**config.mk**
```make
export PLATFORM = ihp-sg13g2
export DESIGN_NAME = fft_pwr_arbiter
export DESIGN_NICKNAME = d
export VERILOG_FILES = /design/src/rtl/fft_pwr_arbiter.sv
export SDC_FILE = /design/constraint.sdc
export NUM_CORES = 1
export LEC_CHECK = 0
export ABC_AREA = 1
export BUFFER_PORTS_ARGS = -buffer_cell sg13g2_buf_1
export CAP_MARGIN = 10
export CORE_UTILIZATION = 43
export CTS_CLUSTER_DIAMETER = 60
export DETAILED_ROUTE_END_ITERATION = 10
export HOLD_SLACK_MARGIN = 0.02
export PLACE_DENSITY = 0.83
export REMOVE_ABC_BUFFERS = 1
export SLEW_MARGIN = 15
export SYNTH_ARGS = -nofsm -noshare
export SYNTH_HDL_FRONTEND = slang
export SYNTH_SLANG_ARGS = --single-unit
```
**constraint.sdc**
```tcl
create_clock -name clk -period 2.1 [get_ports clk]
set_input_delay 0.315 -clock clk [delete_from_list [all_inputs] [get_ports clk]]
set_output_delay 0.315 -clock clk [all_outputs]
set_load 0.03 [all_outputs]
```
**src/rtl/fft_pwr_arbiter.sv**
```systemverilog
// fft_pwr_arbiter: frame-granular round-robin mux of FFT streams into one log-power pipeline
module fft_pwr_arbiter #(
  parameter int N_CH       = 4,
  parameter int CH_BITS    = 2,
  parameter int IN_WIDTH   = 22,
  parameter int USER_WIDTH = 1,
  parameter int LEN_BITS   = 16
) (
  input  logic                          clk,
  input  logic                          rst,
  input  logic [N_CH*IN_WIDTH-1:0]      s_re,
  input  logic [N_CH*IN_WIDTH-1:0]      s_im,
  input  logic [N_CH*USER_WIDTH-1:0]    s_user,
  input  logic [N_CH-1:0]               s_valid,
  input  logic [N_CH-1:0]               s_last,
  output logic [N_CH-1:0]               s_ready,
  input  logic [N_CH-1:0]               ch_enable,
  input  logic [LEN_BITS-1:0]           max_len,
  output logic [IN_WIDTH-1:0]           m_re,
  output logic [IN_WIDTH-1:0]           m_im,
  output logic                          m_valid,
  output logic                          m_last,
  output logic [CH_BITS+USER_WIDTH-1:0] m_user,
  output logic                          busy,
  output logic [CH_BITS-1:0]            cur_ch,
  output logic [N_CH-1:0]               trunc_err,
  input  logic [N_CH-1:0]               err_clr
);
  typedef enum logic [1:0] {IDLE, GRANT, DRAIN} state_t;
  state_t state;
  logic [LEN_BITS-1:0] cnt;
  logic [N_CH-1:0] req, tset;
  logic [CH_BITS-1:0] nxt;
  logic acc, lst, lim;
  assign req = s_valid & ch_enable;
  assign acc = (state != IDLE) && s_valid[cur_ch];
  assign lst = s_last[cur_ch];
  // >= rather than == so a limit lowered below the running count still cuts the next beat
  assign lim = (max_len != '0) && ((LEN_BITS+1)'(cnt) + 1'b1 >= (LEN_BITS+1)'(max_len));
  assign tset = (state == GRANT && acc && lim && !lst) ? N_CH'(1) << cur_ch : '0;
  assign s_ready = (state != IDLE) ? N_CH'(1) << cur_ch : '0;
  assign busy = state != IDLE;
  // descending scan so the nearest requester after cur_ch wins
  always_comb begin
    nxt = cur_ch;
    for (int i = N_CH; i >= 1; i--) begin
      if (req[CH_BITS'((int'(cur_ch) + i) % N_CH)]) nxt = CH_BITS'((int'(cur_ch) + i) % N_CH);
    end
  end
  always_ff @(posedge clk) begin
    if (rst) begin
      state     <= IDLE;
      cur_ch    <= CH_BITS'(N_CH - 1);
      cnt       <= '0;
      m_valid   <= 1'b0;
      m_last    <= 1'b0;
      m_re      <= '0;
      m_im      <= '0;
      m_user    <= '0;
      trunc_err <= '0;
    end else begin
      m_valid   <= 1'b0;
      m_last    <= 1'b0;
      trunc_err <= (trunc_err & ~err_clr) | tset;
      case (state)
        IDLE: if (|req) begin
          cur_ch <= nxt;
          state  <= GRANT;
        end
        GRANT: if (acc) begin
          m_valid <= 1'b1;
          m_last  <= lst | lim;
          m_re    <= s_re[int'(cur_ch)*IN_WIDTH +: IN_WIDTH];
          m_im    <= s_im[int'(cur_ch)*IN_WIDTH +: IN_WIDTH];
          m_user  <= {cur_ch, s_user[int'(cur_ch)*USER_WIDTH +: USER_WIDTH]};
          cnt     <= (lst | lim) ? '0 : cnt + 1'b1;
          state   <= lst ? IDLE : lim ? DRAIN : GRANT;
        end
        DRAIN: if (acc && lst) state <= IDLE;
        default: state <= IDLE;
      endcase
    end
  end
endmodule

```
**ihp-sg13g2_excerpts/config.mk**
```make
# From ihp-sg13g2/config.mk (excerpt)
# A value set with ?= is a default, which the design's own settings replace.
export DONT_USE_CELLS += \
sg13g2_lgcp_1 \
sg13g2_sighold \
sg13g2_slgcp_1 \
sg13g2_dfrbp_2
export IO_PLACER_V ?= Metal2
export IO_PLACER_H ?= Metal3
export CORE_MARGIN ?= 17.5
export PLACE_DENSITY ?= 0.65
export MIN_ROUTING_LAYER    ?= Metal2
export MAX_ROUTING_LAYER    ?= Metal5
```
**ihp-sg13g2_excerpts/tech.lef**
```lef
# From ihp-sg13g2/lef/sg13g2_tech.lef (excerpt)
LAYER Metal2
  TYPE ROUTING ;
  DIRECTION VERTICAL ;
  PITCH 0.48 ;
  WIDTH 0.20 ;
END Metal2
LAYER Metal3
  TYPE ROUTING ;
  DIRECTION HORIZONTAL ;
  PITCH 0.42 ;
  WIDTH 0.20 ;
END Metal3
LAYER Metal4
  TYPE ROUTING ;
  DIRECTION VERTICAL ;
  PITCH 0.48 ;
  WIDTH 0.20 ;
END Metal4
LAYER Metal5
  TYPE ROUTING ;
  DIRECTION HORIZONTAL ;
  PITCH 0.42 ;
  WIDTH 0.20 ;
END Metal5
# From ihp-sg13g2/lef/sg13g2_stdcell.lef (excerpt)
SITE CoreSite
  CLASS CORE ;
  SIZE 0.48 BY 3.78 ;
END CoreSite
```
**ihp-sg13g2_excerpts/setRC.tcl**
```tcl
# From ihp-sg13g2/setRC.tcl (excerpt)
# Resistance in kohm and capacitance in pF, per um of wire. Final timing uses extracted values instead.
set_layer_rc -layer Metal2 -resistance 2.53519E-03 -capacitance 1.69121E-04
set_layer_rc -layer Metal3 -resistance 1.54329E-03 -capacitance 1.82832E-04
set_layer_rc -layer Metal4 -resistance 6.31424E-04 -capacitance 1.66454E-04
set_layer_rc -layer Metal5 -resistance 6.84051E-04 -capacitance 8.57431E-05
set_wire_rc -signal -resistance 2.07259E-03 -capacitance 1.73072E-04
set_wire_rc -clock -resistance 2.48603E-03 -capacitance 1.44812E-04
```
**ihp-sg13g2_excerpts/cells.lib**
```liberty
/* Excerpt of the cell library that the flow read, with its values unchanged. Cells: for some kinds
   of gate, the type with the most instances after synthesis (run 1). Some cells of the worst setup
   path after synthesis (run 1) are included. Delay tables are given for some arcs of that path, cut
   to the rows and columns near its slews and loads. Everything else is left out. */
/* ihp-sg13g2/lib/sg13g2_stdcell_typ_1p20V_25C.lib */
library (sg13g2_stdcell_typ_1p20V_25C) {
  delay_model : table_lookup;
  capacitive_load_unit (1,pf);
  leakage_power_unit : "1pW";
  time_unit : "1ns";
  voltage_unit : "1V";
  input_threshold_pct_fall : 50;
  input_threshold_pct_rise : 50;
  nom_temperature : 25;
  nom_voltage : 1.2;
  output_threshold_pct_fall : 50;
  output_threshold_pct_rise : 50;
  slew_lower_threshold_pct_fall : 20;
  slew_lower_threshold_pct_rise : 20;
  slew_upper_threshold_pct_fall : 80;
  slew_upper_threshold_pct_rise : 80;
  operating_conditions (sg13g2_stdcell_typ_1p20V_25C) {
    process : 1;
    temperature : 25;
    voltage : 1.2;
  }
  lu_table_template (TIMING_DELAY_7x7ds1) {
    variable_1 : input_net_transition;
    variable_2 : total_output_net_capacitance;
  }
  cell (sg13g2_a21oi_1) {
    area : 9.072;
    cell_leakage_power : 114.477;
    pin (Y) {
      direction : "output";
      function : "!((A1*A2)+B1)";
    }
    pin (A1) {
      direction : "input";
      capacitance : 0.00301392;
    }
    pin (A2) {
      direction : "input";
      capacitance : 0.00304949;
    }
    pin (B1) {
      direction : "input";
      capacitance : 0.00287829;
    }
  }
  cell (sg13g2_a21oi_2) {
    area : 14.5152;
    pin (Y) {
      direction : "output";
      function : "!((A1*A2)+B1)";
      timing () {
        related_pin : "A1";
        timing_sense : negative_unate;
        timing_type : combinational;
        cell_rise (TIMING_DELAY_7x7ds1) {
          index_1 ("0.0186, 0.0966, 0.174");
          index_2 ("0.001, 0.0468");
          values ( \
            "0.0426892, 0.17852", \
            "0.0672979, 0.210893", \
            "0.0802396, 0.238021" \
          );
        }
      }
    }
    pin (A1) {
      direction : "input";
      capacitance : 0.00581304;
    }
    pin (A2) {
      direction : "input";
      capacitance : 0.00608028;
    }
    pin (B1) {
      direction : "input";
      capacitance : 0.00564011;
    }
  }
  cell (sg13g2_buf_8) {
    area : 23.5872;
    pin (X) {
      direction : "output";
      function : "A";
      timing () {
        related_pin : "A";
        timing_sense : positive_unate;
        timing_type : combinational;
        cell_rise (TIMING_DELAY_7x7ds1) {
          index_1 ("0.0186, 0.0966, 0.174");
          index_2 ("0.001, 0.1872");
          values ( \
            "0.0558704, 0.128711", \
            "0.0936785, 0.167695", \
            "0.118276, 0.194256" \
          );
        }
      }
    }
    pin (A) {
      direction : "input";
      capacitance : 0.00856578;
    }
  }
  cell (sg13g2_dfrbpq_1) {
    area : 48.9888;
    cell_leakage_power : 510.516;
    pin (Q) {
      direction : "output";
      function : "IQ";
      timing () {
        related_pin : "CLK";
        timing_sense : non_unate;
        timing_type : rising_edge;
        cell_rise (TIMING_DELAY_7x7ds1) {
          index_1 ("0.0186, 0.0966, 0.174");
          index_2 ("0.001, 0.0234, 0.039");
          values ( \
            "0.156312, 0.221556, 0.264872", \
            "0.193883, 0.259702, 0.303134", \
            "0.219552, 0.28525, 0.328671" \
          );
        }
      }
    }
    pin (CLK) {
      direction : "input";
      capacitance : 0.00276968;
    }
    pin (D) {
      direction : "input";
      capacitance : 0.00141962;
    }
    pin (RESET_B) {
      direction : "input";
      capacitance : 0.00508666;
    }
    ff (IQ,IQN) {
      clear : "RESET_B'";
      clocked_on : "CLK";
      next_state : "D";
    }
  }
  cell (sg13g2_inv_2) {
    area : 7.2576;
    pin (Y) {
      direction : "output";
      function : "!(A)";
      timing () {
        related_pin : "A";
        timing_sense : negative_unate;
        timing_type : combinational;
        cell_rise (TIMING_DELAY_7x7ds1) {
          index_1 ("0.174, 0.3294");
          index_2 ("0.001, 0.0468");
          values ( \
            "0.0413265, 0.160105", \
            "0.0504743, 0.212087" \
          );
        }
      }
    }
    pin (A) {
      direction : "input";
      capacitance : 0.00567488;
    }
  }
  cell (sg13g2_nand4_1) {
    area : 10.8864;
    pin (Y) {
      direction : "output";
      function : "!(A*B*C*D)";
      timing () {
        related_pin : "A";
        timing_sense : negative_unate;
        timing_type : combinational;
        cell_fall (TIMING_DELAY_7x7ds1) {
          index_1 ("0.0186, 0.0966");
          index_2 ("0.001, 0.0234, 0.039");
          values ( \
            "0.0571422, 0.23621, 0.358715", \
            "0.0832838, 0.269501, 0.392465" \
          );
        }
      }
    }
    pin (A) {
      direction : "input";
      capacitance : 0.00287103;
    }
    pin (B) {
      direction : "input";
      capacitance : 0.00301034;
    }
    pin (C) {
      direction : "input";
      capacitance : 0.00302907;
    }
    pin (D) {
      direction : "input";
      capacitance : 0.00299934;
    }
  }
  cell (sg13g2_nor2_1) {
    area : 7.2576;
    cell_leakage_power : 82.9235;
    pin (Y) {
      direction : "output";
      function : "!(A+B)";
    }
    pin (A) {
      direction : "input";
      capacitance : 0.00304068;
    }
    pin (B) {
      direction : "input";
      capacitance : 0.00291906;
    }
  }
  cell (sg13g2_nor2_2) {
    area : 10.8864;
    pin (Y) {
      direction : "output";
      function : "!(A+B)";
      timing () {
        related_pin : "B";
        timing_sense : negative_unate;
        timing_type : combinational;
        cell_rise (TIMING_DELAY_7x7ds1) {
          index_1 ("0.0186, 0.0966, 0.174");
          index_2 ("0.001, 0.0234, 0.039");
          values ( \
            "0.0310609, 0.0993172, 0.144975", \
            "0.0515849, 0.133242, 0.179925", \
            "0.062146, 0.161613, 0.212425" \
          );
        }
      }
    }
    pin (A) {
      direction : "input";
      capacitance : 0.00580332;
    }
    pin (B) {
      direction : "input";
      capacitance : 0.00560432;
    }
  }
}
```
Word level (Yosys, flattened, before mapping)
Cells that the tools add are included.
{"block": "classes", "bitwise_logic": 7, "addsub": 6, "order_cmp": 6, "mux": 30, "n_eq_ne": 5, "n_reduce_logical": 17, "shifts": 4, "mul": 1}
{"op": "88-bit by 32-bit variable part select with 22-bit output", "n": 1}
{"op": "88-bit by 8-bit variable part select with 22-bit output", "n": 1}
{"op": "2-bit 2-to-1 mux", "n": 9}
{"op": "16-bit by 1-bit adder with 17-bit output (second input constant)", "n": 1}
{"op": "17-bit by 16-bit greater-or-equal comparator with 1-bit output", "n": 1}
{"op": "16-bit by 1-bit adder with 16-bit output (second input constant)", "n": 1}
{"op": "2-bit by 4-bit < comparator with 1-bit output (second input constant)", "n": 4}
{"op": "16-bit 2-to-1 mux", "n": 1}
{"op": "16-bit nonzero test", "n": 1}
{"op": "1-bit binary-select mux with 2-bit select", "n": 6}
{"op": "1-bit 2-to-1 mux", "n": 11}
{"op": "4-bit AND", "n": 2}
{"op": "4-bit 2-to-1 mux", "n": 2}
{"op": "1-bit logical AND", "n": 6}
{"op": "2-bit by 4-bit multiplier with 6-bit output (second input constant)", "n": 1}
{"op": "2-bit inequality test (second input constant)", "n": 3}
{"op": "2-bit one-hot mux with 3 select lines", "n": 1}
{"op": "3-bit AND reduction", "n": 2}
{"op": "2-bit by 1-bit adder with 2-bit output (second input constant)", "n": 2}
{"op": "2-bit adder (second input constant)", "n": 2}
{"op": "4-bit NOT", "n": 1}
{"op": "4-bit bitwise OR", "n": 1}
{"op": "4-bit nonzero test", "n": 1}
{"op": "4-bit OR reduction", "n": 1}
{"op": "13 further kinds", "n": 14}
{"block": "word_totals", "inputBits": 214, "elab_cells": 85, "ff_bits": 73}

Logic depth before layout (Yosys ltp)
Gate-level depths: netlist (run 1).
{"block": "depth", "depth_word": 8, "mapped_depth": 26}

Worst setup path after synthesis (run 1)
OpenSTA, ideal clock, no wires.
{"block": "synth_path", "path_type": "reg2reg", "startpoint": "register cnt[0]", "endpoint": "register cnt[6]", "path_buffers": 2, "t_arrival_ns": 1.836, "stages_incl_launch_ff": 21, "path_slack_ns": 0.137, "t_required_ns": 1.973, "synth_period_minus_slack_ns": 1.963, "setup_time_ns": 0.127, "path_cell_list": "dfrbpq_1 buf_8 nand2_2 nor2_2 nand3_1 nor2_2 nand3_1 nor2_2 nand4_1 inv_2 nand4_1 nand2_2 nor2_1 nor2_2 nand2_2 nand2_2 nand2_2 a21oi_2 buf_8 nand2_2 a21oi_2"}
{"block": "synth_between", "elab_chain_cells": 5, "word_cells_on_any_way": 6, "classes_between": "2 x add/sub; 1 x order compare; 1 x mux; 1 x bitwise; 1 x reduce/logical"}
{"element": "start, declared", "line": "31", "rtl": "logic [LEN_BITS-1:0] cnt;"}
{"element": "start signal, assigned", "line": "76", "rtl": "cnt <= (lst | lim) ? '0 : cnt + 1'b1;"}
{"element": "16-bit by 1-bit adder with 17-bit output", "line": "39", "rtl": "assign lim = (max_len != '0) && ((LEN_BITS+1)'(cnt) + 1'b1 >= (LEN_BITS+1)'(max_len));"}
{"element": "17-bit by 16-bit greater-or-equal comparator with 1-bit output", "line": "39"}
{"element": "1-bit logical AND", "line": "39"}
{"element": "1-bit bitwise OR", "line": "76"}
{"element": "16-bit 2-to-1 mux (*)", "line": "76"}
Every way passes the cells marked *; elsewhere a longest branch is shown, timed or not.
A chain may end at the register's enable or synchronous reset.

Worst setup path in the final report (run 1)
{"block": "layout_path", "startpoint": "register cnt[0]", "endpoint": "register cnt[3]"}
Same word-level chain as after synthesis.

The excerpt's cells in the synthesized netlist (run 1)
{"cell": "a21oi_1", "n": 114, "total_area_um2": 1034.2}
{"cell": "nor2_1", "n": 101, "total_area_um2": 733.0}
{"cell": "dfrbpq_1", "n": 73, "total_area_um2": 3576.2}
{"cell": "a21oi_2", "n": 10, "total_area_um2": 145.2}
{"cell": "nand4_1", "n": 5, "total_area_um2": 54.4}
{"cell": "nor2_2", "n": 4, "total_area_um2": 43.5}
{"cell": "buf_8", "n": 2, "total_area_um2": 47.2}
{"cell": "inv_2", "n": 1, "total_area_um2": 7.3}
{"cell": "other types (16)", "n": 316, "total_area_um2": 2788.8}
{"cell": "total", "n": 626, "total_area_um2": 8429.8}

Slew, load and delay along the worst setup path after synthesis (run 1)
OpenSTA, ideal clock, no wires.
{"block": "synth_path_start", "path_type": "reg2reg", "launch_clock_arrival_ns": 0.0000}
{"cell": "dfrbpq_1", "pins": "CLK->Q", "edge_in_out": "rise->rise", "input_transition_ns": 0.0000, "output_load_pF": 0.0087, "cell_delay_ns": 0.1698, "t_out_ns": 0.1698}
{"cell": "buf_8", "pins": "A->X", "edge_in_out": "rise->rise", "input_transition_ns": 0.0467, "output_load_pF": 0.0232, "cell_delay_ns": 0.0783, "t_out_ns": 0.2480}
{"cell": "nand2_2", "pins": "A->Y", "edge_in_out": "rise->fall", "input_transition_ns": 0.0264, "output_load_pF": 0.0083, "cell_delay_ns": 0.0462, "t_out_ns": 0.2942}
{"cell": "nor2_2", "pins": "B->Y", "edge_in_out": "fall->rise", "input_transition_ns": 0.0443, "output_load_pF": 0.0058, "cell_delay_ns": 0.0535, "t_out_ns": 0.3478}
{"cell": "nand3_1", "pins": "A->Y", "edge_in_out": "rise->fall", "input_transition_ns": 0.0466, "output_load_pF": 0.0142, "cell_delay_ns": 0.1356, "t_out_ns": 0.4834}
{"cell": "nor2_2", "pins": "B->Y", "edge_in_out": "fall->rise", "input_transition_ns": 0.1406, "output_load_pF": 0.0058, "cell_delay_ns": 0.0773, "t_out_ns": 0.5607}
{"cell": "nand3_1", "pins": "A->Y", "edge_in_out": "rise->fall", "input_transition_ns": 0.0630, "output_load_pF": 0.0112, "cell_delay_ns": 0.1232, "t_out_ns": 0.6839}
{"cell": "nor2_2", "pins": "B->Y", "edge_in_out": "fall->rise", "input_transition_ns": 0.1194, "output_load_pF": 0.0088, "cell_delay_ns": 0.0848, "t_out_ns": 0.7687}
{"cell": "nand4_1", "pins": "A->Y", "edge_in_out": "rise->fall", "input_transition_ns": 0.0705, "output_load_pF": 0.0135, "cell_delay_ns": 0.1771, "t_out_ns": 0.9458}
{"cell": "inv_2", "pins": "A->Y", "edge_in_out": "fall->rise", "input_transition_ns": 0.1846, "output_load_pF": 0.0088, "cell_delay_ns": 0.0625, "t_out_ns": 1.0084}
{"cell": "nand4_1", "pins": "A->Y", "edge_in_out": "rise->fall", "input_transition_ns": 0.0522, "output_load_pF": 0.0109, "cell_delay_ns": 0.1486, "t_out_ns": 1.1569}
{"cell": "nand2_2", "pins": "B->Y", "edge_in_out": "fall->rise", "input_transition_ns": 0.1574, "output_load_pF": 0.0091, "cell_delay_ns": 0.0765, "t_out_ns": 1.2334}
{"cell": "nor2_1", "pins": "B->Y", "edge_in_out": "rise->fall", "input_transition_ns": 0.0564, "output_load_pF": 0.0055, "cell_delay_ns": 0.0449, "t_out_ns": 1.2784}
{"cell": "nor2_2", "pins": "B->Y", "edge_in_out": "fall->rise", "input_transition_ns": 0.0315, "output_load_pF": 0.0060, "cell_delay_ns": 0.0500, "t_out_ns": 1.3284}
{"cell": "nand2_2", "pins": "B->Y", "edge_in_out": "rise->fall", "input_transition_ns": 0.0448, "output_load_pF": 0.0055, "cell_delay_ns": 0.0518, "t_out_ns": 1.3802}
{"cell": "nand2_2", "pins": "A->Y", "edge_in_out": "fall->rise", "input_transition_ns": 0.0332, "output_load_pF": 0.0057, "cell_delay_ns": 0.0312, "t_out_ns": 1.4113}
{"cell": "nand2_2", "pins": "A->Y", "edge_in_out": "rise->fall", "input_transition_ns": 0.0336, "output_load_pF": 0.0116, "cell_delay_ns": 0.0559, "t_out_ns": 1.4672}
{"cell": "a21oi_2", "pins": "A1->Y", "edge_in_out": "fall->rise", "input_transition_ns": 0.0507, "output_load_pF": 0.0292, "cell_delay_ns": 0.1386, "t_out_ns": 1.6058}
{"cell": "buf_8", "pins": "A->X", "edge_in_out": "rise->rise", "input_transition_ns": 0.1552, "output_load_pF": 0.0542, "cell_delay_ns": 0.1339, "t_out_ns": 1.7397}
{"cell": "nand2_2", "pins": "A->Y", "edge_in_out": "rise->fall", "input_transition_ns": 0.0455, "output_load_pF": 0.0059, "cell_delay_ns": 0.0464, "t_out_ns": 1.7861}
{"cell": "a21oi_2", "pins": "A1->Y", "edge_in_out": "fall->rise", "input_transition_ns": 0.0363, "output_load_pF": 0.0014, "cell_delay_ns": 0.0495, "t_out_ns": 1.8356}
{"block": "synth_path_end", "t_arrival_ns": 1.8356, "t_required_ns": 1.9726, "path_slack_ns": 0.1370}

==> results.txt, run 1 <==
----------------------------------------------------
[Routing]
  Pre-antenna DRT Iters ... 5
  Final wirelength ... 25100 microns
  Per-cell via count in the routed design ... 5.49
  Count of vias placed by the detailed router ... 5708
  Avg WL per Cell ... 24.1 microns
  Detailed router's first-iteration violation count ... 270
  Number of nets with antenna violations after detailed routing ... 0
  Number of remaining DRC errors ... 0

[Placed design]
  DP Wirelength ... 20700 microns
  DP Cell Count ... 1001
  Cell area after placement ... 11100 sq um
  Port Buffer Count ... 273
  Placement Setup Slack ... 0.00721 ns
  Final weighted congestion in routability-driven placement ... 0.641

[Critical path]
  End of the worst register-to-register path ... cnt[3]
  Worst reg-to-reg setup slack ... 0.06 ns
  Total buffers and inverters traversed by the critical path ... 2
  Setup crit start kind ... flop
  Largest fanout of any net on the critical path ... 8
  Source of the worst register-to-register timing path ... cnt[0]
  Path type of the worst setup path ... flop to flop
  Largest stage delay on the critical path ... 0.19 ns
  Critical path endpoint category ... flop
  Crit-path most repeated cell ... sg13g2_nand2_2
  Depth of the worst register-to-register path ... 19
  Slowest stage cell, crit path ... sg13g2_dfrbpq_2
  Critical path required time ... 2.26 ns
  Worst path cell trace ... nand2_2 > nor2_2 > nand3_1 > nor2_2 > nand3_1 > nor2_2 > nand4_1 > buf_2 > xnor2_1 > a21oi_2 > nand2_2 > nand2_2 > nand2_2 > nand2_2 > nand2_2 > a21oi_2 > buf_8 > nand2_2 > a21oi_2
  Data arrival time of the critical path ... 2.20 ns
  Cell family with most CP delay ... simple AND/OR/NAND/NOR gates

[STA]
  Max-fanout violation count ... 1
  Shortest period the worst path allows ... 2.04 ns
  Max Clk Rate ... 490 MHz
  Fin. max-slew vios ... 0
  Final critical-path share of the clock period ... 0.971
  Aggregate negative setup slack ... 0 ns
  Max_slew headroom ... 0.886
  Hold violation count in the final report ... 0
  Final setup viols ... 0
  Setup repair after global routing missed its margin ... yes
  Smallest hold slack ... 0.231 ns
  PnR worst setup slack ... 0.0603 ns
  Setup Skew ... 0.00353 ns
  Measured slew at the worst slew-check pin ... 0.285 ns

[Pwr]
  Net Switching ... 1.95 mW
  Portion of total power attributed to the clock network ... 0.272
  P_leak ... 496 nW
  Worst ir drop on vdd ... 10900 uV
  Power per standard cell area ... 490 nW/um^2
  Pint ... 4.02 mW
  Switching power share of the total ... 0.326
  Overall Power ... 5.97 mW
  Share of total power in combinational logic ... 0.342
  Sequential group share of total power ... 0.385

[Hold path]
  WHS Path Cells ... 4
  Type of the tightest min-delay check ... input port to flop
  Hold path startpoint ... err_clr[0]
  Worst hold endpoint ... trunc_err[0]

[Clocking]
  Clock latency reported for the late side of the worst-skew pair ... 0.29 ns
  Clk slew on worst S/H paths ... 0.03 ns
  Clock tree root buffer cell ... sg13g2_buf_8
  Total of hold buffers inserted after clock tree synthesis ... 0
  Clock sinks ... 73
  CTS max path bufs ... 2
  CTS tree ... done
  Number of H-tree levels ... 4
  Num CTS Buffers ... 17

[Floorplanning]
  Height of the die ... 175 microns
  Die area ... 30600 sq um
  Number of cell rows ... 36
  Die Span X ... 175 microns
  Core area ... 19000 sq um
  Number of tap instances ... 0
  Initial standard-cell utilization of the core ... 0.444
  Count of pins on the block boundary ... 274

[GRT]
  Gr ovfl total ... 0
  Global router's overall resource usage ... 0.106
  Largest net degree at the start of global routing ... 17
  Number of global-route vias before repair ... 5898
  Number of antenna violations at the first check in global routing ... 0
  Wire length of the first global-routing pass ... 37300 microns

[Cells and area]
  ANT cells ... 0
  Share of final-layout standard cells stronger than drive strength 1 ... 0.0760
  Layout net count ... 1248
  Final cell count without fillers ... 1039
  Area of all placed cells without fillers ... 12200 sq um
  Core occupancy in the finished layout ... 0.640
  Layout overhead on the synthesized area ... 44.3%

[Yosys]
  Top cell type's share of synthesized area ... 0.424
  Yosys synthesis warning count ... 1
  Seq/Total Area, Yosys ... 0.424
  Leading area contributor after synthesis ... sg13g2_dfrbpq_1
  Register bit total from synthesis ... 73
  Cell count after synthesis ... 626
  Mean area per synthesized cell ... 13.5 sq um
  Netlist area before placement ... 8430 sq um
  Ys flop type ... sg13g2_dfrbpq_1
  Count of different cell masters after synthesis ... 24
  Most area-consuming cells after synthesis ... sg13g2_dfrbpq_1 (42%), sg13g2_a21oi_1 (12%), sg13g2_a22oi_1 (12%)

[Outcome]
  Violated checks ... fanout limit
  Run status ... finished, violations left

[Flow run]
  Max-cap check violation count ... 0

----------------------------------------------------
## synthesized netlist by cell type, drive strengths merged (7+ instances only)
| library cell | count |
|---|---|
| a21oi | 124 |
| nor2 | 105 |
| a22oi | 94 |
| nand2 | 85 |
| dfrbpq | 73 |
| buf | 47 |
| inv | 28 |
| nand3 | 17 |
| nand2b | 11 |
| o21ai | 11 |
| nor2b | 7 |
## routing by layer
metal	up-vias	GRT usage	wire length, microns
Metal3	178	0.181	11800
Metal1	3012	-	-
Metal5	-	0	18
Metal2	2516	0.246	12200
Metal4	2	0.00310	1080
## worst reg2reg max path: cells and delay by family (launching register included)
| family | cells | stage delay, ns |
|---|---|---|
| buf+inv | 2 | 0.26 |
| flops | 1 | 0.19 |
| compound gates | 3 | 0.33 |
| xor+xnor | 1 | 0.13 |
| simple gates | 13 | 1.01 |
## state kept, by name, indices dropped and copies added (netlist names)
| name | cells |
|---|---|
| cnt | 16 |
| cur_ch | 2 |
| m_im | 22 |
| m_last | 1 |
| m_re | 22 |
| m_user | 3 |
| m_valid | 1 |
| state | 2 |
| trunc_err | 4 |
## what timing repair did
action / 4_1_cts / 5_1_grt
setup buffers: 0 / 15
resized for setup: 1 / 26
setup endpoints to repair: 3 / 23
pin swaps: 0 / 12
## worst max-delay path by stage
stage / startpoint / end / slack (ns) / cells after the start
5_1_grt: cnt[0] / cnt[3] / -0.11 / 19
3_3_place_gp: cnt[1] / cnt[5] / 0.11 / 19
2_1_floorplan: cur_ch[0] / cnt[6] / -1.37 / 9
4_1_cts: cnt[1] / cnt[5] / -0.008 / 19
6_report: cnt[0] / cnt[3] / 0.06 / 19
3_5_place_dp: cnt[2] / cnt[2] / 0.007 / 19
## area by class of cell
cell class              count  area [sq um]
clock inverters             7          38.1
clock buffers              17           749
flip-flops and latches     73          3580
tie cells                  73           530
repair buffers            364          2700
fillers                   996          6840
multi-input cells         477          4410
inverters                  28           154
## power groups by stage
| stage | logic (mW) | registers, mW | clock network (mW) |
|---|---|---|---|
| after floorplan | 0.997 | 2.51 | 0 |
| after global placement | 1.92 | 2.31 | 0 |
| after detailed placement | 1.93 | 2.32 | 0 |
| after CTS | 1.95 | 2.30 | 1.65 |
| after global routing | 2.24 | 2.32 | 1.71 |
| final | 2.04 | 2.30 | 1.63 |
## layout by cell type, fill, tap and decap left out, types with 5 or more instances in the layout
| master | synthesis | layout |
|---|---|---|
| sg13g2_buf_1 | 45 | 352 |
| sg13g2_inv_1 | 27 | 34 |
| sg13g2_nand3_1 | 17 | 17 |
| sg13g2_o21ai_1 | 11 | 11 |
| sg13g2_nor2_1 | 101 | 101 |
| sg13g2_nand4_1 | 5 | 5 |
| sg13g2_buf_2 | 0 | 8 |
| sg13g2_a22oi_1 | 94 | 94 |
| sg13g2_nand2_2 | 14 | 20 |
| sg13g2_a21oi_2 | 10 | 17 |
| sg13g2_a21oi_1 | 114 | 107 |
| sg13g2_buf_16 | 0 | 16 |
| sg13g2_nor2b_1 | 7 | 7 |
| sg13g2_nand2b_1 | 11 | 11 |
| sg13g2_dfrbpq_1 | 73 | 70 |
| sg13g2_nand2_1 | 71 | 65 |
| sg13g2_tiehi | 1 | 73 |
## cells by family after synthesis
group | synth area share
compound gates | 0.273
simple gates | 0.236
other cells | 0.000861
xor+xnor | 0.00344
flops | 0.424
buf+inv | 0.0626
(Power assumes the default switching activity.)
==> run 2: changes to the inputs <==
- ABC_AREA: 1 -> not set
- CORE_UTILIZATION: 43 -> 46
- CTS_CLUSTER_DIAMETER: 60 -> not set
- PLACE_DENSITY: 0.83 -> 0.84
==> run 2 against run 1 <==
The flow still finishes with violations (fanout limit). Non-clock buffer count up 3. Power down 18%. Clock-buffer cell count unchanged. First-iteration DRC count up 37%. Flip-flop and latch count unchanged. Final cell count up 0.38%. Synthesized cell count up 3.0%. Clock power about the same. Sequential share of layout area down 3.2 points. Critical path type unchanged. Largest power group unchanged.
==> results.txt, run 2 <==
----------------------------------------------------
[Outcome]
  Run status ... finished, violations left
  Violated checks ... fanout limit

[Clocking]
  Clk slew on worst S/H paths ... 0.03 ns (about the same)
  Clock sinks ... 73 (unchanged)
  Clock latency reported for the late side of the worst-skew pair ... 0.29 ns (about the same)
  Number of H-tree levels ... 4 (unchanged)
  Clock tree root buffer cell ... sg13g2_buf_8
  CTS tree ... done
  CTS max path bufs ... 2 (unchanged)
  Num CTS Buffers ... 17 (unchanged)

[Cells and area]
  Layout overhead on the synthesized area ... 31.0%
  Most common cell after layout, fill and taps aside ... sg13g2_buf_1
  Leading registers by flop count ... m_im x22, m_re x22, cnt x16
  Commonest non-fill, non-tap cells in the layout ... sg13g2_buf_1 (359), sg13g2_nand2_1 (127), sg13g2_tiehi (73), sg13g2_dfrbpq_1 (72), sg13g2_a21oi_1 (71)
  ANT cells ... 0 (unchanged)
  Layout net count ... 1252 (+0.32%)
  Count of fill cells added during filler insertion ... 1168 (+17%)
  Share of final-layout standard cells stronger than drive strength 1 ... 0.0326 (-0.0434)
  Final cell count without fillers ... 1043 (+0.38%)

[Yosys]
  Most area-consuming cells after synthesis ... sg13g2_dfrbpq_1 (34%), sg13g2_mux4_1 (17%), sg13g2_nand2_1 (8.8%)
  Top cell type's share of synthesized area ... 0.343 (-0.0809)
  Cell types with the highest counts after synthesis ... sg13g2_nand2_1 (127), sg13g2_dfrbpq_1 (73), sg13g2_a21oi_1 (71)
  Netlist area before placement ... 10400 sq um (+24%)
  Yosys synthesis warning count ... 1 (unchanged)
  Ys flop type ... sg13g2_dfrbpq_1
  Seq/Total Area, Yosys ... 0.343 (-0.0809)
  Cell count after synthesis ... 645 (+3.0%)
  Leading cell type by number of instances after synthesis ... sg13g2_nand2_1
  Mean area per synthesized cell ... 16.1 sq um (+20%)
  Register bit total from synthesis ... 73 (unchanged)
  Count of different cell masters after synthesis ... 36 (+50%)
  Leading area contributor after synthesis ... sg13g2_dfrbpq_1

[Floorplanning]
  Height of the die ... 185 microns (+6.0%)
  Die area ... 34400 sq um (+12%)
  Initial standard-cell utilization of the core ... 0.472 (+0.0281)
  Core area ... 22100 sq um (+16%)
  Die Span X ... 185 microns (+6.0%)
  Number of cell rows ... 39 (+8.3%)
  Number of tap instances ... 0 (unchanged)
  Count of pins on the block boundary ... 274 (unchanged)

[Critical path]
  Critical path required time ... 2.26 ns (about the same)
  Path type of the worst setup path ... flop to flop
  Critical path endpoint category ... flop
  Largest fanout of any net on the critical path ... 7 (-1)
  Data arrival time of the critical path ... 2.10 ns (-0.10 ns)
  Setup crit start kind ... flop

[Routing]
  Number of remaining DRC errors ... 0 (unchanged)
  Number of nets with antenna violations after detailed routing ... 0 (unchanged)
  Final wirelength ... 27900 microns (+11%)
  WL Metal2 ... 14700 microns (+21%)
  Total length of routed Metal4 wires ... 599 microns (-45%)
  Detailed router's first-iteration violation count ... 371 (+37%)
  Metal3 WL post-DR ... 12600 microns (+7.0%)
  Highest routing layer actually used ... Metal5
  Per-cell via count in the routed design ... 5.71 (+3.9%)
  Avg WL per Cell ... 26.8 microns (+11%)
  Count of vias placed by the detailed router ... 5953 (+4.3%)
  Pre-antenna DRT Iters ... 5 (unchanged)

[STA]
  Max Clk Rate ... 516 MHz (+5.2%)
  Fin. max-slew vios ... 0 (unchanged)
  Hold violation count in the final report ... 0 (unchanged)
  Setup Skew ... 0.00497 ns (+0.00145 ns)
  Max-fanout violation count ... 1 (unchanged)
  Final setup viols ... 0 (unchanged)
  Shortest period the worst path allows ... 1.94 ns (-0.101 ns)
  PnR worst setup slack ... 0.161 ns (+0.101 ns)
  Measured slew at the worst slew-check pin ... 0.383 ns (+0.0979 ns)
  Final critical-path share of the clock period ... 0.923 (-0.0480)
  Max_slew headroom ... 0.847 (-0.0391)

[Pwr]
  Worst ir drop on vdd ... 5040 uV (-54%)
  Power per standard cell area ... 359 nW/um^2 (-27%)
  P_leak ... 600 nW (+21%)

[GRT]
  Global router's overall resource usage ... 0.108 (+0.00164)
  Number of global-route vias before repair ... 6261 (+6.2%)
  Wire length of the first global-routing pass ... 42500 microns (+14%)
  Largest net degree at the start of global routing ... 17 (unchanged)
  Gr ovfl total ... 0 (unchanged)
  Number of antenna violations at the first check in global routing ... 0 (unchanged)

[Placed design]
  Final weighted congestion in routability-driven placement ... 0.680 (+6.0%)
  Placement Setup Slack ... 0.0465 ns (+0.0393 ns)
  DP Wirelength ... 23800 microns (+15%)
  DP Cell Count ... 1012 (+1.1%)
  Port Buffer Count ... 273 (unchanged)

[Hold path]
  Type of the tightest min-delay check ... input port to flop

[Flow run]
  Max-cap check violation count ... 0 (unchanged)

----------------------------------------------------
run 2: changes by cell type after synthesis, moves of 15 or more:
| cell | delta |
|---|---|
| sg13g2_nand3_1 | +17 |
| sg13g2_o21ai_1 | +15 |
| sg13g2_a22oi_1 | -86 |
| sg13g2_mux4_1 | +47 |
| sg13g2_nor2_1 | -84 |
| sg13g2_nand2_1 | +56 |
| sg13g2_nand3b_1 | +25 |
| sg13g2_a21oi_1 | -43 |
run 2: final timing paths:
kind,slack [ns],depth (start not counted),startpoint,endpoint
max,0.16,11,cnt[1],cnt[15]
max reg2reg,0.16,11,cnt[1],cnt[15]
min reg2reg,0.29,2,trunc_err[1],trunc_err[1]
min,0.22,3,err_clr[0],trunc_err[0]
run 2: cells by family (layout without fill, tap and decap cells):
group,after synthesis,in the layout,share of synthesized area
AND/OR/NAND/NOR,320,320,0.284
AO/OA/AOI/OAI,116,116,0.107
buffers and inverters,83,409,0.0845
flip-flops,73,73,0.343
multiplexers,50,50,0.177
XOR/XNOR,2,2,0.00279
other,1,73,0.000697
run 2: what timing repair did:
item                                    CTS  global route
hold buffers                              0             0
gates resized for setup                   0             7
endpoints found under the setup margin    0            19
setup buffers                             0             7
hold endpoints to repair                  0             0
run 2: final cells by class:
class	count	area (sq um)	share of cell area
tie	73	530	0.0388
multi-input combinational	488	5970	0.437
clock inverter	7	38.1	0.00279
timing repair buffer	367	2690	0.197
inverter	18	98.0	0.00718
sequential	73	3580	0.262
clock buffer	17	749	0.0549
run 2: metal layers:
metal   vias up  GRT usage
Metal1     3157          -
Metal2     2665      0.263
Metal3      129      0.175
Metal4        2          0
Metal5        -          0
run 2: stage by stage:
step | area [sq um] | hold slack [ns] | total power, mW | util | setup TNS (ns)
after floorplan | 10200 | 0.308 | 3.02 | - | -79.18
after global placement | 12800 | 0.280 | 3.26 | 0.579 | 0
after detailed placement | 12800 | 0.285 | 3.28 | 0.579 | 0
after CTS | 13600 | 0.204 | 4.93 | 0.615 | 0
after global routing | 13600 | 0.211 | 5.09 | 0.618 | -0.00276
final | 13600 | 0.216 | 4.91 | 0.618 | 0
run 2: where the power goes:
group	internal (mW)	switching, mW
clock network	1.15	0.483
logic	0.570	0.624
registers	2.04	0.0432
total	3.76	1.15
run 2: critical path: stages, from the launching register on:
cell	delay, ns
sg13g2_dfrbpq_1	0.23
sg13g2_buf_1	0.13
sg13g2_and4_2	0.23
sg13g2_and2_1	0.16
sg13g2_xnor2_1	0.08
sg13g2_a22oi_1	0.10
sg13g2_nand3_1	0.10
sg13g2_a221oi_1	0.31
sg13g2_buf_2	0.18
sg13g2_buf_1	0.12
sg13g2_nand3b_1	0.09
sg13g2_nand3_1	0.08
==> run 3: changes to the inputs <==
- CORE_ASPECT_RATIO: not set -> 1.25
- MAX_ROUTING_LAYER: not set -> Metal4
==> run 3 against run 2 <==
Worst setup slack got worse by 0.051 ns. Sequential power barely moved. Clock skew rose by 0.0028 ns. Global-route usage rose by 4.3 points. Via count rose by 2.3%. Combinational power barely moved. Worst hold slack got worse by 0.0012 ns. Sequential share of layout area fell by 0.059 points. Critical path depth did not move. The run still ends with fanout limit unresolved. Cell area rose by 0.17%.
==> results.txt, run 3 (synthesized netlist as in run 2, its figures left out) <==
----------------------------------------------------
[Critical path]
  Worst path cell trace ... nand4_1 > buf_1 > nor4_1 > mux2_1 > and4_1 > a221oi_1 > nor2b_2 > buf_1 > buf_1 > nand3b_1 > nand3_1
  Worst setup path start ... cnt[2]
  Data arrival time of the critical path ... 2.16 ns (+0.06 ns)
  Largest stage delay on the critical path ... 0.26 ns (-0.05 ns)
  Largest fanout of any net on the critical path ... 8 (+1)
  Source of the worst register-to-register timing path ... cnt[2]
  Crit-path most repeated cell ... sg13g2_buf_1
  Critical path required time ... 2.27 ns (about the same)
  Setup crit start kind ... flop
  Slowest stage cell, crit path ... sg13g2_dfrbpq_1
  Path type of the worst setup path ... flop to flop
  Critical path endpoint category ... flop

[Floorplanning]
  Number of tap instances ... 0 (unchanged)
  Die area ... 34500 sq um (+0.19%)
  Die Span X ... 170 microns (-8.6%)
  Number of cell rows ... 44 (+13%)
  Count of pins on the block boundary ... 274 (unchanged)
  Height of the die ... 203 microns (+9.6%)
  Core area ... 22300 sq um (+0.89%)
  Initial standard-cell utilization of the core ... 0.468 (-0.00415)

[Clocking]
  Num CTS Buffers ... 17 (unchanged)
  Clk slew on worst S/H paths ... 0.03 ns (about the same)
  Clock tree root buffer cell ... sg13g2_buf_8
  Clock latency reported for the late side of the worst-skew pair ... 0.29 ns (about the same)
  Clock sinks ... 73 (unchanged)
  CTS max path bufs ... 2 (unchanged)
  Number of H-tree levels ... 4 (unchanged)
  CTS tree ... done

[GRT]
  Number of antenna violations at the first check in global routing ... 0 (unchanged)
  Gr ovfl total ... 0 (unchanged)
  Global router's overall resource usage ... 0.150 (+0.0427)
  Number of global-route vias before repair ... 6253 (-0.13%)
  Largest net degree at the start of global routing ... 17 (unchanged)
  Wire length of the first global-routing pass ... 42900 microns (+0.81%)

[Cells and area]
  ANT cells ... 0 (unchanged)
  Commonest non-fill, non-tap cells in the layout ... sg13g2_buf_1 (355), sg13g2_nand2_1 (127), sg13g2_dfrbpq_1 (73), sg13g2_tiehi (73), sg13g2_a21oi_1 (71)
  Layout net count ... 1250 (-0.16%)
  Layout overhead on the synthesized area ... 31.2%
  Most common cell after layout, fill and taps aside ... sg13g2_buf_1
  Core occupancy in the finished layout ... 0.614 (-0.00438)
  Share of final-layout standard cells stronger than drive strength 1 ... 0.0327 (+0.0000626)
  Leading registers by flop count ... m_im x22, m_re x22, cnt x16

[STA]
  Setup Skew ... 0.00781 ns (+0.00284 ns)
  Measured slew at the worst slew-check pin ... 0.368 ns (-0.0150 ns)
  Fin. max-slew vios ... 0 (unchanged)
  PnR worst setup slack ... 0.110 ns (-0.0508 ns)
  Max Clk Rate ... 503 MHz (-2.6%)
  Aggregate negative setup slack ... 0 ns (unchanged)
  Final critical-path share of the clock period ... 0.947 (+0.0242)
  Shortest period the worst path allows ... 1.99 ns (+0.0508 ns)
  Max-fanout violation count ... 1 (unchanged)
  Max_slew headroom ... 0.853 (+0.00598)
  Final setup viols ... 0 (unchanged)
  Hold violation count in the final report ... 0 (unchanged)

[Routing]
  Number of remaining DRC errors ... 0 (unchanged)
  Final wirelength ... 27900 microns (about the same)
  Metal3 WL post-DR ... 12000 microns (-5.1%)
  Per-cell via count in the routed design ... 5.85 (+2.5%)
  Detailed router's first-iteration violation count ... 400 (+7.8%)
  Avg WL per Cell ... 26.8 microns (+0.15%)
  Number of nets with antenna violations after detailed routing ... 0 (unchanged)
  Count of vias placed by the detailed router ... 6088 (+2.3%)
  Total length of routed Metal4 wires ... 1100 microns (+84%)
  Pre-antenna DRT Iters ... 5 (unchanged)
  WL Metal2 ... 14800 microns (+0.88%)

[Placed design]
  Port Buffer Count ... 273 (unchanged)
  Placement Setup Slack ... 0.109 ns (+0.0623 ns)
  DP Wirelength ... 23900 microns (+0.52%)
  Final weighted congestion in routability-driven placement ... 0.843 (+24%)

[Hold path]
  Type of the tightest min-delay check ... input port to flop
  Hold path startpoint ... err_clr[1]

[Pwr]
  Power per standard cell area ... 360 nW/um^2 (about the same)
  P_leak ... 612 nW (+2.0%)
  Worst ir drop on vdd ... 5050 uV (+0.12%)
  Overall Power ... 4.92 mW (+0.19%)

[Outcome]
  Violated checks ... fanout limit
  Run status ... finished, violations left

[Flow run]
  Max-cap check violation count ... 0 (unchanged)

----------------------------------------------------
## run 3: stage by stage
step / hold WS (ns) / cell area (sq um) / instances
2_1_floorplan: 0.308 / 10200 / 652
3_3_place_gp: 0.284 / 12800 / 1013
3_5_place_dp: 0.289 / 12800 / 1013
4_1_cts: 0.206 / 13600 / 1037
5_1_grt: 0.205 / 13700 / 1041
6_report: 0.215 / 13700 / 1041
## run 3: cell type report
| class | count | area (sq um) |
|---|---|---|
| Inverter | 18 | 98.0 |
| Clock buffer | 17 | 749 |
| Fill cell | 1180 | 8600 |
| Multi-Input combinational cell | 488 | 5960 |
| Timing Repair Buffer | 365 | 2720 |
| Clock inverter | 7 | 38.1 |
| Sequential cell | 73 | 3580 |
| Tie cell | 73 | 530 |
## run 3: critical path: cells and delay by family, from the launching register on
kind	cells	cell delay [ns]
AND/OR/NAND/NOR	6	0.85
buffers and inverters	3	0.39
flip-flops	1	0.26
multiplexers	1	0.21
AO/OA/AOI/OAI	1	0.18
## run 3: timing repair
action / CTS / global route
hold buffers: 0 / 0
endpoints found under the setup margin: 0 / 21
gates resized for setup: 0 / 2
setup buffers: 0 / 4
## run 3: report_power, final
part / switching (mW) / internal, mW
Clock: 0.473 / 1.15
Sequential: 0.0458 / 2.04
Combinational: 0.629 / 0.581
## run 3: path summary, 6_finish.rpt
check	to	slack (ns)	cells after the start
setup reg to reg	cnt[8]	0.11	11
setup / recovery	cnt[8]	0.11	11
hold / removal	trunc_err[1]	0.21	3
hold reg to reg	trunc_err[2]	0.29	2
## run 3: per-layer routing
metal | share of wire | GRT usage
Metal5 | 0 | -
Metal4 | 0.039 | 0.00156
Metal3 | 0.43 | 0.161
Metal2 | 0.53 | 0.285
